File: src/rtl/l15_msg1_arb_pkg.sv
// Shared widths, message codes and arbiter state encodings for the
// L1.5 -> L2 msg1 request arbiter.
package l15_msg1_arb_pkg;

    localparam int MSG_WIDTH  = 8;
    localparam int DATA_WIDTH = 64;
    localparam int TAG_WIDTH  = 8;
    localparam int OWNER_BITS = 2;
    localparam int NUM_CORES  = 4;
    localparam int CNT_WIDTH  = 16;

    localparam logic [MSG_WIDTH-1:0] MSG_TYPE_EMPTY = 8'd0;

    typedef enum logic {
        ARB_ST_ARB  = 1'b0,
        ARB_ST_HOLD = 1'b1
    } arb_st_e;

endpackage

File: src/rtl/l15_msg1_arb_rr_pick4.sv
// Combinational 4-way rotating priority picker: first set request
// searching ptr, ptr+1, ptr+2, ptr+3 (mod 4).
module rr_pick4 (
    input  logic [3:0] req,
    input  logic [1:0] ptr,
    output logic [1:0] gnt,
    output logic       any
);

    logic [1:0] idx;

    // Walk from farthest to nearest offset so the nearest hit wins.
    always_comb begin
        gnt = 2'd0;
        any = 1'b0;
        idx = 2'd0;
        for (int k = 3; k >= 0; k--) begin
            idx = ptr + 2'(k);
            if (req[idx]) begin
                gnt = idx;
                any = 1'b1;
            end
        end
    end

endmodule

File: src/rtl/l15_msg1_arb.sv
// Round-robin arbiter sharing the L1.5 -> L2 msg1 channel among four cores.
// Optional per-core grant counters are enabled with CCP_ARB_STATS_EN.
module l15_msg1_arb
    import l15_msg1_arb_pkg::*;
(
    input  logic                            clk,
    input  logic                            rst,
    input  logic [NUM_CORES-1:0]            req_valid,
    output logic [NUM_CORES-1:0]            req_ready,
    input  logic [NUM_CORES*MSG_WIDTH-1:0]  req_type,
    input  logic [NUM_CORES*DATA_WIDTH-1:0] req_data,
    input  logic [NUM_CORES*TAG_WIDTH-1:0]  req_tag,
    output logic                            msg1_valid,
    input  logic                            msg1_ready,
    output logic [MSG_WIDTH-1:0]            msg1_type,
    output logic [DATA_WIDTH-1:0]           msg1_data,
    output logic [TAG_WIDTH-1:0]            msg1_tag,
    output logic [OWNER_BITS-1:0]           msg1_source
`ifdef CCP_ARB_STATS_EN
   ,output logic [NUM_CORES*CNT_WIDTH-1:0]  grant_cnt
`endif
);

    logic [NUM_CORES-1:0]                 buf_v;
    logic [NUM_CORES-1:0][MSG_WIDTH-1:0]  buf_type;
    logic [NUM_CORES-1:0][DATA_WIDTH-1:0] buf_data;
    logic [NUM_CORES-1:0][TAG_WIDTH-1:0]  buf_tag;

    arb_st_e         state_q, state_d;
    logic [1:0]      ptr_q, ptr_d;
    logic [1:0]      hold_q, hold_d;
    logic [1:0]      pick;
    logic            any;
    logic [1:0]      gnt;
    logic            drain;
    logic [NUM_CORES-1:0] drain_vec;
    logic [NUM_CORES-1:0] load;

    rr_pick4 u_pick (
        .req (buf_v),
        .ptr (ptr_q),
        .gnt (pick),
        .any (any)
    );

    assign gnt        = (state_q == ARB_ST_HOLD) ? hold_q : pick;
    assign msg1_valid = (state_q == ARB_ST_HOLD) || any;
    assign drain      = msg1_valid && msg1_ready;

    always_comb begin
        drain_vec = '0;
        load      = '0;
        for (int i = 0; i < NUM_CORES; i++) begin
            drain_vec[i] = drain && (gnt == 2'(i));
            load[i]      = req_valid[i] && req_ready[i] &&
                           (req_type[i*MSG_WIDTH +: MSG_WIDTH] != MSG_TYPE_EMPTY);
        end
    end

    assign req_ready = ~buf_v | drain_vec;

    always_ff @(posedge clk) begin
        if (!rst) begin
            buf_v <= '0;
        end else begin
            for (int i = 0; i < NUM_CORES; i++) begin
                if (load[i])
                    buf_v[i] <= 1'b1;
                else if (drain_vec[i])
                    buf_v[i] <= 1'b0;
            end
        end
    end

    // Payload needs no reset; it is only observed behind buf_v.
    always_ff @(posedge clk) begin
        for (int i = 0; i < NUM_CORES; i++) begin
            if (load[i]) begin
                buf_type[i] <= req_type[i*MSG_WIDTH +: MSG_WIDTH];
                buf_data[i] <= req_data[i*DATA_WIDTH +: DATA_WIDTH];
                buf_tag[i]  <= req_tag[i*TAG_WIDTH +: TAG_WIDTH];
            end
        end
    end

    always_ff @(posedge clk) begin
        if (!rst) begin
            state_q <= ARB_ST_ARB;
            ptr_q   <= 2'd0;
            hold_q  <= 2'd0;
        end else begin
            state_q <= state_d;
            ptr_q   <= ptr_d;
            hold_q  <= hold_d;
        end
    end

    always_comb begin
        state_d = state_q;
        ptr_d   = ptr_q;
        hold_d  = hold_q;
        unique case (state_q)
            ARB_ST_ARB: begin
                if (any) begin
                    if (msg1_ready) begin
                        ptr_d = pick + 2'd1;
                    end else begin
                        state_d = ARB_ST_HOLD;
                        hold_d  = pick;
                    end
                end
            end
            ARB_ST_HOLD: begin
                if (msg1_ready) begin
                    ptr_d   = hold_q + 2'd1;
                    state_d = ARB_ST_ARB;
                end
            end
        endcase
    end

    always_comb begin
        msg1_type   = MSG_TYPE_EMPTY;
        msg1_data   = '0;
        msg1_tag    = '0;
        msg1_source = '0;
        if (msg1_valid) begin
            msg1_type   = buf_type[gnt];
            msg1_data   = buf_data[gnt];
            msg1_tag    = buf_tag[gnt];
            msg1_source = gnt;
        end
    end

`ifdef CCP_ARB_STATS_EN
    logic [NUM_CORES-1:0][CNT_WIDTH-1:0] cnt_q;

    always_ff @(posedge clk) begin
        if (!rst) begin
            cnt_q <= '0;
        end else begin
            for (int i = 0; i < NUM_CORES; i++) begin
                if (drain_vec[i] && (cnt_q[i] != {CNT_WIDTH{1'b1}}))
                    cnt_q[i] <= cnt_q[i] + 1'b1;
            end
        end
    end

    assign grant_cnt = cnt_q;
`endif

endmodule

File: config.mk
export PLATFORM = asap7
export DESIGN_NAME = l15_msg1_arb
export DESIGN_NICKNAME = d
export VERILOG_FILES = /design/src/rtl/l15_msg1_arb_pkg.sv /design/src/rtl/l15_msg1_arb_rr_pick4.sv /design/src/rtl/l15_msg1_arb.sv
export SDC_FILE = /design/constraint.sdc
export NUM_CORES = 1
export LEC_CHECK = 0
export ABC_CLOCK_PERIOD_IN_PS = 380
export BUFFER_PORTS_ARGS = -buffer_cell BUFx4_ASAP7_75t_R
export CORE_MARGIN = 3
export CORE_UTILIZATION = 42
export CORNER = BC
export CTS_CLUSTER_DIAMETER = 20
export DETAILED_ROUTE_END_ITERATION = 8
export PLACE_DENSITY = 0.7
export SETUP_SLACK_MARGIN = 50.0
export SYNTH_ARGS = -nofsm -noshare
export SYNTH_HDL_FRONTEND = slang
export SYNTH_HIERARCHICAL = 1
export SYNTH_MINIMUM_KEEP_SIZE = 0
export SYNTH_SLANG_ARGS = --single-unit
File: constraint.sdc
# times in ps, capacitances in fF
create_clock -name clk -period 380 [get_ports clk]
set_input_delay 57 -clock clk [delete_from_list [all_inputs] [get_ports clk]]
set_output_delay 57 -clock clk [all_outputs]
set_load 5 [all_outputs]
### Yosys cells after proc, flatten, opt, wreduce, memory -nomap -nowiden

Cells that the tools add are included.

| word-level totals | value |
|---|---|
| logic and storage cells | 106 |
| output and inout bits | 87 |
| bits of input ports | 327 |
| bits in registers | 329 |

| operators by class | value |
|---|---|
| equal/unequal tests | 6 |
| bitwise gates (word level) | 4 |
| add/sub/neg operators | 5 |
| $lt $le $gt $ge | 5 |
| mux-type cells | 42 |
| reduce and logical (&&, ||, !) cells | 25 |

Operators with widths:

| operator | number |
|---|---|
| $bmux W64 S2 | 1 |
| $mux W64 | 2 |
| $bmux W8 S2 | 2 |
| $mux W8 | 4 |
| $reduce_bool A8 Y1 | 4 |
| $mux W1 | 18 |
| $mux W2 | 9 |
| $lt A2 B3 Y1 const B | 5 |
| $logic_and A1 B1 Y1 | 13 |
| $bmux W1 S2 | 4 |
| $reduce_bool A2 Y1 | 4 |
| $add A2 B1 Y2 const B | 3 |
| $ne A2 B2 Y1 const B | 3 |
| $reduce_and A3 Y1 | 2 |
| $add A2 B2 Y2 const B | 2 |
| $eq A2 B2 Y1 const B | 2 |
| $not A4 Y4 | 1 |
| $or A4 B4 Y4 | 1 |
| $pmux W2 S2 | 1 |
| $eq A2 B1 Y1 const B | 1 |
| $logic_not A2 Y1 | 1 |
| $not A1 Y1 | 2 |
| $pmux W1 S2 | 1 |
| $logic_or A1 B1 Y1 | 1 |

### Depth between registers and ports, before layout

Gate-level depths: netlist (run 1).

| logic depth | value |
|---|---|
| word-level depth | 14 |
| gate-level depth with buffers | 12 |
| mapped depth without buffers | 10 |

### Modules after synthesis

Netlist (run 1), hierarchy kept.

By module, submodules not included:

| module | seq. area each (µm²) | cells each | instances | area an instance (µm²) |
|---|---|---|---|---|
| l15_msg1_arb | 95.936 | 1753 | 1 | 236.006 |
| rr_pick4 | 0.000 | 14 | 1 | 1.268 |

### Worst setup path after synthesis (run 1)

No wires, ideal clock.

| path | value |
|---|---|
| path type | register to output |
| start point | register buf_v[1] |
| end point | output msg1_data[37] |
| cell stages (with the launch flop) | 12 |
| data arrival time | 247.7 ps |
| path slack | 75.3 ps |
| buffers on the path | 2 |
| required time | 323.0 ps |
| path through | DFFHQNx1 INVx1 AO21x1 AOI21x1 OA22x2 INVx1 NAND2x2 NAND2x1 BUFx6f BUFx3 OA211x2 OA21x2 |

| on the way | value |
|---|---|
| longest elaborated chain between the ends | 10 |
| elaborated cells between the ends (all ways) | 21 |
| those cells by class | 20 x mux; 1 x reduce/logical |

RTL lines:

| what | line | RTL |
|---|---|---|
| from (decl) | l15_msg1_arb.sv:24 | `logic [NUM_CORES-1:0] buf_v;` |
| from (signal assigned) | l15_msg1_arb.sv:64 | `buf_v <= '0;` |
| from (signal, indexed assignment) | l15_msg1_arb.sv:68 | `buf_v[i] <= 1'b1;` |
| from (signal, indexed assignment) | l15_msg1_arb.sv:70 | `buf_v[i] <= 1'b0;` |
| $bmux W1 S2 | l15_msg1_arb_rr_pick4.sv:19 | `if (req[idx]) begin` |
| $mux W1 (not written as such) | l15_msg1_arb_rr_pick4.sv:19 |  |
| $mux W2 (3 in series) | l15_msg1_arb_rr_pick4.sv:19 |  |
| $mux W2 (*) | l15_msg1_arb_rr_pick4.sv:19 |  |
| net pick[1] | l15_msg1_arb.sv:32 | `logic [1:0] pick;` |
| $mux W2 (*) | l15_msg1_arb.sv:46 | `assign gnt = (state_q == ARB_ST_HOLD) ? hold_q : pick;` |
| $bmux W64 S2 (*) | l15_msg1_arb.sv:129 | `msg1_data = buf_data[gnt];` |
| $mux W64 (not written as such) (*) | l15_msg1_arb.sv:129 |  |
| $mux W64 (*) | l15_msg1_arb.sv:127 | `if (msg1_valid) begin` |
| to (decl) | l15_msg1_arb.sv:16 | `output logic [DATA_WIDTH-1:0] msg1_data,` |

The timed path passes the listed nets; every way through them passes the cells marked *. The select of a mux whose other input is x is not followed.

### Worst setup path after layout (run 1)

| path | value |
|---|---|
| start point | register state_q |
| end point | output msg1_data[39] |

| on the way | value |
|---|---|
| longest elaborated chain between the ends | 4 |
| elaborated cells between the ends (all ways) | 5 |
| those cells by class | 4 x mux; 1 x reduce/logical |

RTL lines:

| what | line | RTL |
|---|---|---|
| from (decl) | l15_msg1_arb.sv:29 | `arb_st_e state_q, state_d;` |
| from (signal assigned) | l15_msg1_arb.sv:92 | `state_q <= state_d;` |
| $mux W2 | l15_msg1_arb.sv:46 |  |
| $bmux W64 S2 | l15_msg1_arb.sv:129 |  |
| $mux W64 (not written as such) | l15_msg1_arb.sv:129 |  |
| $mux W64 (*) | l15_msg1_arb.sv:127 |  |

Mark *: on every way between the ends. The rest lies on a longest branch, timed or not. The select of a mux whose other input is x is not followed.

==> results.sh, run 1 <==
export IMPL_clockRootBuffer="BUFx8"
export IMPL_rsz0062_at_grt="true"
export IMPL_synth_top_cell_area_share_pct=40.4
export IMPL_finalClockSkew_ps=7.93
export IMPL_io_pins=414
export IMPL_max_stage_delay_ps=50
export IMPL_dieWidth_um=29.8
export IMPL_ir_worst_vdd_mv=4.69
export IMPL_ys_flop_type="DFFHQNx1"
export IMPL_finalHoldViolations=0
export IMPL_cts_htree_levels=1
export IMPL_end_kind="output pin"
export IMPL_synth_cells=1767
export IMPL_fmax_mhz=2510
export IMPL_drv_slew=0
export IMPL_worst_pin_slew_ps=195
export IMPL_grt_pass1_wl_um=11100
export IMPL_clock_sinks=329
export IMPL_overflow=0
export IMPL_viasPerCell=8.16
export IMPL_dieHeight_um=29.8
export IMPL_die_area_um2=886
export IMPL_netlist_area_um2=237
export IMPL_final_cell_mix="BUFx4, DFFHQNx1, OA21x2"
export IMPL_critPathRequiredTime_ps=323
export IMPL_portBuffers=413
export IMPL_place_hpwl_um=5560
export IMPL_synth_nets=2094
export IMPL_syn_area_per_cell_um2=0.134
export IMPL_clk_latency_ps=70
export IMPL_diodes=0
export IMPL_finalCritPeriodShare_pct=105
export IMPL_power_density_mw_per_mm2=15600
export IMPL_synth_top_area_cell="DFFHQNx1"
export IMPL_utilization_pct=54.0
export IMPL_vias=19300
export IMPL_antenna_left=0
export IMPL_layout_nets=2509
export IMPL_yosys_warnings=33
export IMPL_cts_made_buffers=19
export IMPL_drt_iter0_drc=407
export IMPL_async_reset_ff_share_pct=0
export IMPL_slew_headroom_pct=39.0
export IMPL_timing_hold_ws_ps=2.73
export IMPL_ys_types=34
export IMPL_rows=87
export IMPL_crit_type="reg2out"
export IMPL_crit_chain="INVx6, NAND2x2, BUFx8, AO21x1, OA211x2, OA21x2, BUFx6f"
export IMPL_area_growth_pct=26.8
export IMPL_ys_top_cells_by_area="DFFHQNx1, OA21x2, NAND2x1"
export IMPL_setup_viol=66
export IMPL_gp_congestion=0.572
export IMPL_grt_pass1_vias=17200
export IMPL_firstDrtPassIters=6
export IMPL_grt_start_max_net_pins=97
export IMPL_grtUsageTotal_pct=10.2
export IMPL_synth_yosys_seq_area_share_pct=40.4
export IMPL_drv_cap=0
export IMPL_clk_path_buf_depth=3
export IMPL_critPathArrivalTime_ps=341
export IMPL_p_leak_nw=185
export IMPL_crit_path_max_fanout=96
export IMPL_outcome="finished with violations"
export IMPL_initial_core_util_pct=42.6
export IMPL_cts_tree="built"
export IMPL_final_common_cell="BUFx4"
export IMPL_violations="setup timing"
export IMPL_drive_gt1_share_pct=46.4
export IMPL_critPathLaunchType="flop"
export IMPL_cpMaxStageDelayCell="DFFHQNx2"
export IMPL_finalWirelength_um=8150
export IMPL_min_path_type="in2reg"
export IMPL_layout_min_cycle_time_ps=398
export IMPL_synth_seq_cells=329
export IMPL_timing_final_ws_setup_ps=-17.9
export IMPL_route_detailed_drc=0
export IMPL_post_drt_wl_per_cell_um=3.45
export IMPL_core_um2=557
export IMPL_clk_pin_slew_ps=19
[cells in the mapped netlist (3+ instances only)]
cell type and n:
AND2x2 74, AND3x1 76, AO21x1 92, AO22x1 73, AO32x1 32, AOI211x1 72
AOI21x1 4, BUFx12f 16, BUFx2 103, BUFx3 28, BUFx4f 6, BUFx6f 12
DFFHQNx1 329, INVx1 189, INVx2 4, NAND2x1 156, NAND2x2 3, NOR2x1 3
OA211x2 94, OA21x2 232, OAI21x1 3, OAI22x1 72, OR3x1 76, OR4x1 8
[report_power, final]
| group | leakage, nW | switching [mW] | internal, mW |
|---|---|---|---|
| combinational | 127 | 0.871 | 1.03 |
| sequential | 49.8 | 0.110 | 1.60 |
| clock | 7.99 | 0.470 | 0.598 |
| total | 185 | 1.45 | 3.23 |
[worst paths after layout]
kind                       from       endpoint  slack, ps  cells past startpoint
hold reg to reg   buf_data[114]  buf_data[114]         37                      1
hold / removal     req_type[20]   buf_type[20]          3                      2
setup reg to reg       ptr_q[1]  buf_data[109]         45                     14
setup / recovery        state_q  msg1_data[39]        -18                      7
[sequential cells by signal (all words and copies together), names as in the netlist]
name,cells
buf_data,256
buf_tag,32
buf_type,32
buf_v,4
hold_q,2
ptr_q,2
state_q,1
[repair_timing]
item | CTS | global route
setup endpoints to repair | 87 | 86
hold buffers | 2 | 0
setup buffers | 19 | 34
hold endpoints to repair | 2 | 0
pin swaps | 40 | 62
resized for setup | 198 | 75
gates cloned | 21 | 9
[kinds of logic after synthesis]
kind of cell	share of synthesized area, %
xor gates and xnor gates	0.0676
buffers and inverters	10.6
DFF	40.4
and+or+nand+nor	15.0
AOI/OAI and AO/OA	33.9
[per-layer routing]
layer	up-vias	share of wire [%]	routed length, um	global-route usage [%]
M6	0	0	0	0
M2	10400	35	2840	21.4
M1	7011	-	-	-
M7	-	0	0	0
M5	2	9.4	765	5.90
M4	363	15	1220	5.61
M3	1556	41	3330	17.4
[critical path: cells and delay by family (launching register included)]
| family | cells | cell delay (ps) |
|---|---|---|
| AO/OA/AOI/OAI | 3 | 85 |
| buffers and inverters | 3 | 60 |
| flip-flops | 1 | 50 |
| AND/OR/NAND/NOR | 1 | 17 |
[layout make-up]
type	instances	area, um^2
Inverter	194	8.73
Clock buffer	29	8.05
Multi-Input combinational cell	1081	117
Timing Repair Buffer	557	66.3
Fill cell	2725	256
Tap cell	174	5.07
Sequential cell	329	96.0
[metrics by stage]
stage          total power, mW  area (um^2)  setup TNS (ps)  setup slack, ps  std cells
2_1_floorplan             2.93          237               0             75.3       1767
3_3_place_gp              3.34          275               0             37.0       2250
3_5_place_dp              3.35          275               0             33.8       2250
4_1_cts                   4.60          294           -55.5            -3.78       2321
5_1_grt                   4.79          301            -840            -15.1       2364
6_report                  4.68          301            -386            -17.9       2364
Power figures use the tool's default switching activity.
==> inputs of run 2 (changes only) <==
--- a/config.mk
+++ b/config.mk
@@ -5,14 +5,15 @@
 export SDC_FILE = /design/constraint.sdc
 export NUM_CORES = 1
 export LEC_CHECK = 0
-export ABC_CLOCK_PERIOD_IN_PS = 380
 export BUFFER_PORTS_ARGS = -buffer_cell BUFx4_ASAP7_75t_R
+export CAP_MARGIN = 15
 export CORE_MARGIN = 3
 export CORE_UTILIZATION = 42
 export CORNER = BC
 export CTS_CLUSTER_DIAMETER = 20
 export DETAILED_ROUTE_END_ITERATION = 8
 export PLACE_DENSITY = 0.7
+export REMOVE_ABC_BUFFERS = 1
 export SETUP_SLACK_MARGIN = 50.0
 export SYNTH_ARGS = -nofsm -noshare
 export SYNTH_HDL_FRONTEND = slang
==> run 2 against run 1 <==
Clock skew down 0.66 ps; via count is 0.18% higher; power fell by 1.9%; clock-buffer cell count decreased by 1; the run still ends with setup timing unresolved; largest cell class unchanged; critical path depth up 6; core utilization is essentially flat; critical endpoint is now msg1_tag[4]; maximum frequency is 4.7% higher; non-clock buffer count fell by 8.
==> results.sh, run 2 (synthesis gave the netlist of run 1 again) <==
export IMPL_outcome="finished with violations"
export IMPL_violations="setup timing"
export IMPL_end_kind="output pin"
export IMPL_layout_nets=2502
export IMPL_m3_length_um=3400
export IMPL_setup_viol=1
export IMPL_ir_worst_vdd_mv=4.88
export IMPL_initial_core_util_pct=42.6
export IMPL_cp_startpoint="buf_v[2]"
export IMPL_cts_hold_buf=0
export IMPL_clk_path_buf_depth=3
export IMPL_grt_pass1_vias=17100
export IMPL_timing_final_ws_setup_ps=-0.00683
export IMPL_m4_length_um=1270
export IMPL_grt_pass1_wl_um=11300
export IMPL_rr_startpoint="ptr_q[1]"
export IMPL_hp_start="req_data[226]"
export IMPL_route_detailed_drc=0
export IMPL_drt_iter0_drc=431
export IMPL_rows=87
export IMPL_die_area_um2=886
export IMPL_rsz0062_at_grt="true"
export IMPL_grt_start_max_net_pins=81
export IMPL_area_growth_pct=26.8
export IMPL_crit_path_max_fanout=8
export IMPL_viasPerCell=8.19
export IMPL_critPathRequiredTime_ps=323
export IMPL_max_stage_delay_ps=42
export IMPL_clock_sinks=329
export IMPL_pre_cts_slack_ps=-0.524
export IMPL_drv_slew=0
export IMPL_finalClockSkew_ps=7.27
export IMPL_cts_tree="built"
export IMPL_finalWirelength_um=8200
export IMPL_diodes=0
export IMPL_cpMaxStageDelayCell="DFFHQNx1"
export IMPL_critPathArrivalTime_ps=323
export IMPL_overflow=0
export IMPL_critPathLaunchType="flop"
export IMPL_crit_chain="INVx2, INVx2, OR3x1, OA211x2, INVx2, NAND2x2, NAND2x2, BUFx6f, BUFx12f, BUFx12f, AOI211x1, OA21x2, BUFx6f"
export IMPL_slew_headroom_pct=34.3
export IMPL_finalHoldViolations=0
export IMPL_firstDrtPassIters=6
export IMPL_wl_m2_um=2830
export IMPL_fmax_mhz=2630
export IMPL_drive_gt1_share_pct=46.2
export IMPL_crit_path_frequent_cell="INVx2"
export IMPL_io_pins=414
export IMPL_p_total_mw=4.59
export IMPL_final_common_cell="BUFx4"
export IMPL_dieWidth_um=29.8
export IMPL_clockRootBuffer="BUFx8"
export IMPL_antenna_left=0
export IMPL_portBuffers=413
export IMPL_final_cell_mix="BUFx4, DFFHQNx1, OA21x2"
export IMPL_layout_min_cycle_time_ps=380
export IMPL_post_drt_wl_per_cell_um=3.47
export IMPL_dieHeight_um=29.8
export IMPL_reg_largest_list="buf_data (256), buf_tag (32), buf_type (32)"
export IMPL_finalCritPeriodShare_pct=100
export IMPL_cts_htree_levels=1
export IMPL_timing_hold_ws_ps=6.03
export IMPL_clk_latency_ps=69
export IMPL_clk_pin_slew_ps=16
export IMPL_vias=19300
export IMPL_grtUsageTotal_pct=10.3
export IMPL_core_um2=557
export IMPL_p_leak_nw=186
export IMPL_fin_tns_setup_ps=-0.00683
export IMPL_crit_type="reg2out"
export IMPL_min_path_type="in2reg"
export IMPL_worst_pin_slew_ps=210
export IMPL_power_density_mw_per_mm2=15300
export IMPL_largest_register="buf_data"
export IMPL_cts_made_buffers=19
export IMPL_place_hpwl_um=5380
export IMPL_gp_congestion=0.577
export IMPL_drv_cap=0
export IMPL_largest_register_ffs=256
==> run 2: cell types whose count changed in the layout (fill, tap and decap cells not counted), moves of 2 or more <==
cell,change
BUFx4f,+8
BUFx3,-8
BUFx12,-3
BUFx10,-3
DFFHQNx2,-2
NAND2x1,+2
BUFx12f,+15
BUFx6f,-16
INVx3,+2
DFFHQNx1,+2
==> run 2: worst paths after layout <==
| check | end | slack [ps] | cells after the start |
|---|---|---|---|
| hold reg to reg | buf_data[110] | 37 | 1 |
| setup reg to reg | buf_data[151] | 56 | 13 |
| hold / removal | buf_data[226] | 6 | 2 |
| setup / recovery | msg1_tag[4] | -0.007 | 13 |
==> run 2: what timing repair did <==
item / in CTS / in global routing
setup endpoints to repair: 87 / 148
setup buffers: 33 / 14
cloned: 31 / 8
resized for setup: 196 / 94
pin swaps: 109 / 62
==> run 2: area by class of cell <==
cell class | instances | area, um^2
multi-input cells | 1082 | 117
inverters | 194 | 8.75
fillers | 2745 | 256
well taps | 174 | 5.07
clock buffers | 28 | 6.81
clock inverters | 3 | 0.248
repair buffers | 549 | 67.3
flip-flops and latches | 329 | 95.9
==> run 2: stage by stage <==
step	util, %	cells	area, um^2
floorplan	-	1602	221
global placement	49.3	2242	275
detailed placement	49.3	2242	275
CTS	53.1	2337	296
global route	54.0	2359	301
finish	54.0	2359	301
==> run 2: per-layer routing <==
layer	track usage, %	up-vias	part of all wire, %
M5	5.40	2	8.6
M3	18.1	1540	41
M6	0	0	0
M4	5.71	352	15
M7	0	-	0
M1	-	7000	-
M2	21.9	10400	34
==> run 2: critical path: cells and delay by family, from the launching register on <==
| kind | cells | cell delay [ps] |
|---|---|---|
| AOI/OAI and AO/OA | 3 | 60 |
| buffers and inverters | 7 | 94 |
| DFF | 1 | 42 |
| and+or+nand+nor | 3 | 47 |
==> run 2: power breakdown <==
part           internal (mW)  switching (mW)  total, mW
clock                  0.496           0.470      0.966
sequential              1.60           0.110       1.71
combinational           1.04           0.872       1.91
total                   3.14            1.45       4.59
==> inputs of run 3 (changes only) <==
--- a/config.mk
+++ b/config.mk
@@ -7,6 +7,7 @@
 export LEC_CHECK = 0
 export BUFFER_PORTS_ARGS = -buffer_cell BUFx4_ASAP7_75t_R
 export CAP_MARGIN = 15
+export CORE_ASPECT_RATIO = 1.5
 export CORE_MARGIN = 3
 export CORE_UTILIZATION = 42
 export CORNER = BC
==> run 3 against run 2 <==
The run still ends with setup timing unresolved; largest cell class unchanged; critical path depth is the same; first-iteration DRC count shrank 18%; maximum frequency shrank 1.0%; power shrank 0.42%; flip-flop and latch count is the same; die area grew 0.66%; combinational power is essentially flat; worst hold slack lost 1.0 ps; clock skew grew 0.58 ps; critical endpoint is now msg1_data[51]; register-to-register slack lost 10 ps; clock power grew 0.9%; clock-buffer cell count grew 1.
==> results.sh, run 3 (synthesis gave the netlist of run 1 again) <==
export IMPL_fmax_mhz=2600
export IMPL_critPathArrivalTime_ps=327
export IMPL_crit_path_max_fanout=7
export IMPL_timing_final_ws_setup_ps=-3.99
export IMPL_route_detailed_drc=0
export IMPL_die_area_um2=892
export IMPL_grt_pass1_wl_um=11100
export IMPL_crit_type="reg2out"
export IMPL_final_cell_mix="BUFx4, DFFHQNx1, OA21x2"
export IMPL_finalWirelength_um=8100
export IMPL_crit_path_frequent_cell="INVx2"
export IMPL_drv_cap=0
export IMPL_grtUsageTotal_pct=10.1
export IMPL_violations="setup timing"
export IMPL_clockRootBuffer="BUFx8"
export IMPL_portBuffers=413
export IMPL_cts_hold_buf=0
export IMPL_min_path_type="in2reg"
export IMPL_num_fill_cells=2745
export IMPL_p_leak_nw=185
export IMPL_dieWidth_um=25.4
export IMPL_cpMaxStageDelayCell="DFFHQNx1"
export IMPL_outcome="finished with violations"
export IMPL_initial_core_util_pct=42.9
export IMPL_clk_latency_ps=69
export IMPL_p_total_mw=4.57
export IMPL_grt_start_max_net_pins=75
export IMPL_dp_cells=2283
export IMPL_pre_cts_slack_ps=27.8
export IMPL_drive_gt1_share_pct=47.0
export IMPL_slew_headroom_pct=56.9
export IMPL_gp_congestion=0.587
export IMPL_drv_slew=0
export IMPL_reg_largest_list="buf_data (256), buf_tag (32), buf_type (32)"
export IMPL_finalClockSkew_ps=7.85
export IMPL_drt_iter0_drc=355
export IMPL_grt_use_m3_pct=18.7
export IMPL_layout_min_cycle_time_ps=384
export IMPL_critPathRequiredTime_ps=323
export IMPL_place_hpwl_um=5470
export IMPL_firstDrtPassIters=4
export IMPL_clock_sinks=329
export IMPL_finalHoldViolations=0
export IMPL_largest_register_ffs=256
export IMPL_final_common_cell="BUFx4"
export IMPL_viasPerCell=7.93
export IMPL_m4_usage_pct=4.91
export IMPL_finalCritPeriodShare_pct=101
export IMPL_cts_made_buffers=18
export IMPL_cts_tree="built"
export IMPL_largest_register="buf_data"
export IMPL_max_stage_delay_ps=42
export IMPL_post_drt_wl_per_cell_um=3.39
export IMPL_critPathLaunchType="flop"
export IMPL_power_density_mw_per_mm2=15200
export IMPL_grt_pass1_vias=17200
export IMPL_antenna_left=0
export IMPL_worst_pin_slew_ps=138
export IMPL_diodes=0
export IMPL_rows=106
export IMPL_clk_pin_slew_ps=20
export IMPL_end_kind="output pin"
export IMPL_layout_nets=2499
export IMPL_layout_cells_non_filler=2394
export IMPL_dieHeight_um=35.1
export IMPL_cts_htree_levels=1
export IMPL_core_um2=553
export IMPL_area_growth_pct=27.1
export IMPL_vias=19000
export IMPL_grt_busiest_layer="M2"
export IMPL_setup_viol=21
export IMPL_rsz0062_at_grt="true"
export IMPL_clk_path_buf_depth=3
export IMPL_grt_util_m2_pct=20.3
export IMPL_crit_chain="INVx2, INVx2, OR3x1, OA211x2, INVx2, NAND2x2, NAND2x2, BUFx12f, BUFx12f, BUFx6f, AOI211x1, OA21x2, BUFx6f"
export IMPL_overflow=0
export IMPL_io_pins=414
export IMPL_ir_worst_vdd_mv=4.90
## run 3: layout make-up
cell class / instances / area (um^2) / share of cell area (%)
clock buffer: 29 / 6.93 / 2.30
clock inverter: 1 / 0.321 / 0.106
inverter: 194 / 8.75 / 2.90
multi-input combinational: 1082 / 118 / 39.0
sequential: 329 / 96.0 / 31.8
tap: 212 / 6.18 / 2.05
timing repair buffer: 547 / 65.7 / 21.8
## run 3: metal layers
metal	up-vias	wire length (um)	part of all wire (%)
M1	6994	-	-
M2	10300	2680	33
M3	1415	3490	43
M4	295	1130	14
M5	6	803	9.9
M6	6	0	0
M7	-	0	0
## run 3: critical path, delay by kind of cell (launching register included)
kind | cells | cell delay (ps)
buf+inv | 7 | 91
compound gates | 3 | 64
simple gates | 3 | 48
flops | 1 | 42
## run 3: per-stage QoR
stage,hold slack (ps),util [%],area (um^2),TNS [ps]
finish,5.02,54.5,302,-28.6
global route,1.83,54.5,302,-758
CTS,3.91,53.1,294,-77.5
detailed placement,37.0,49.8,276,0
global placement,36.6,49.8,276,0
floorplan,36.0,-,221,-72359
## run 3: worst paths after layout
| check | from | to | slack (ps) | cells after the start |
|---|---|---|---|---|
| worst max-delay path | buf_v[2] | msg1_data[51] | -4 | 13 |
| worst min-delay path | req_tag[28] | buf_tag[28] | 5 | 2 |
| worst max register to register | ptr_q[1] | buf_data[223] | 45 | 13 |
| worst min register to register | buf_data[66] | buf_data[66] | 36 | 1 |
## run 3: timing repair
action                                  4_1_cts  5_1_grt
endpoints found under the setup margin       87      122
setup buffers                                29       24
cloned                                       18       10
resized for setup                           207      109
pin swaps                                    46       89
## run 3: power breakdown
group          internal, mW  switching (mW)  leakage [nW]
Combinational          1.02           0.863           128
Clock                 0.501           0.474          6.83
Sequential             1.60           0.113          49.8
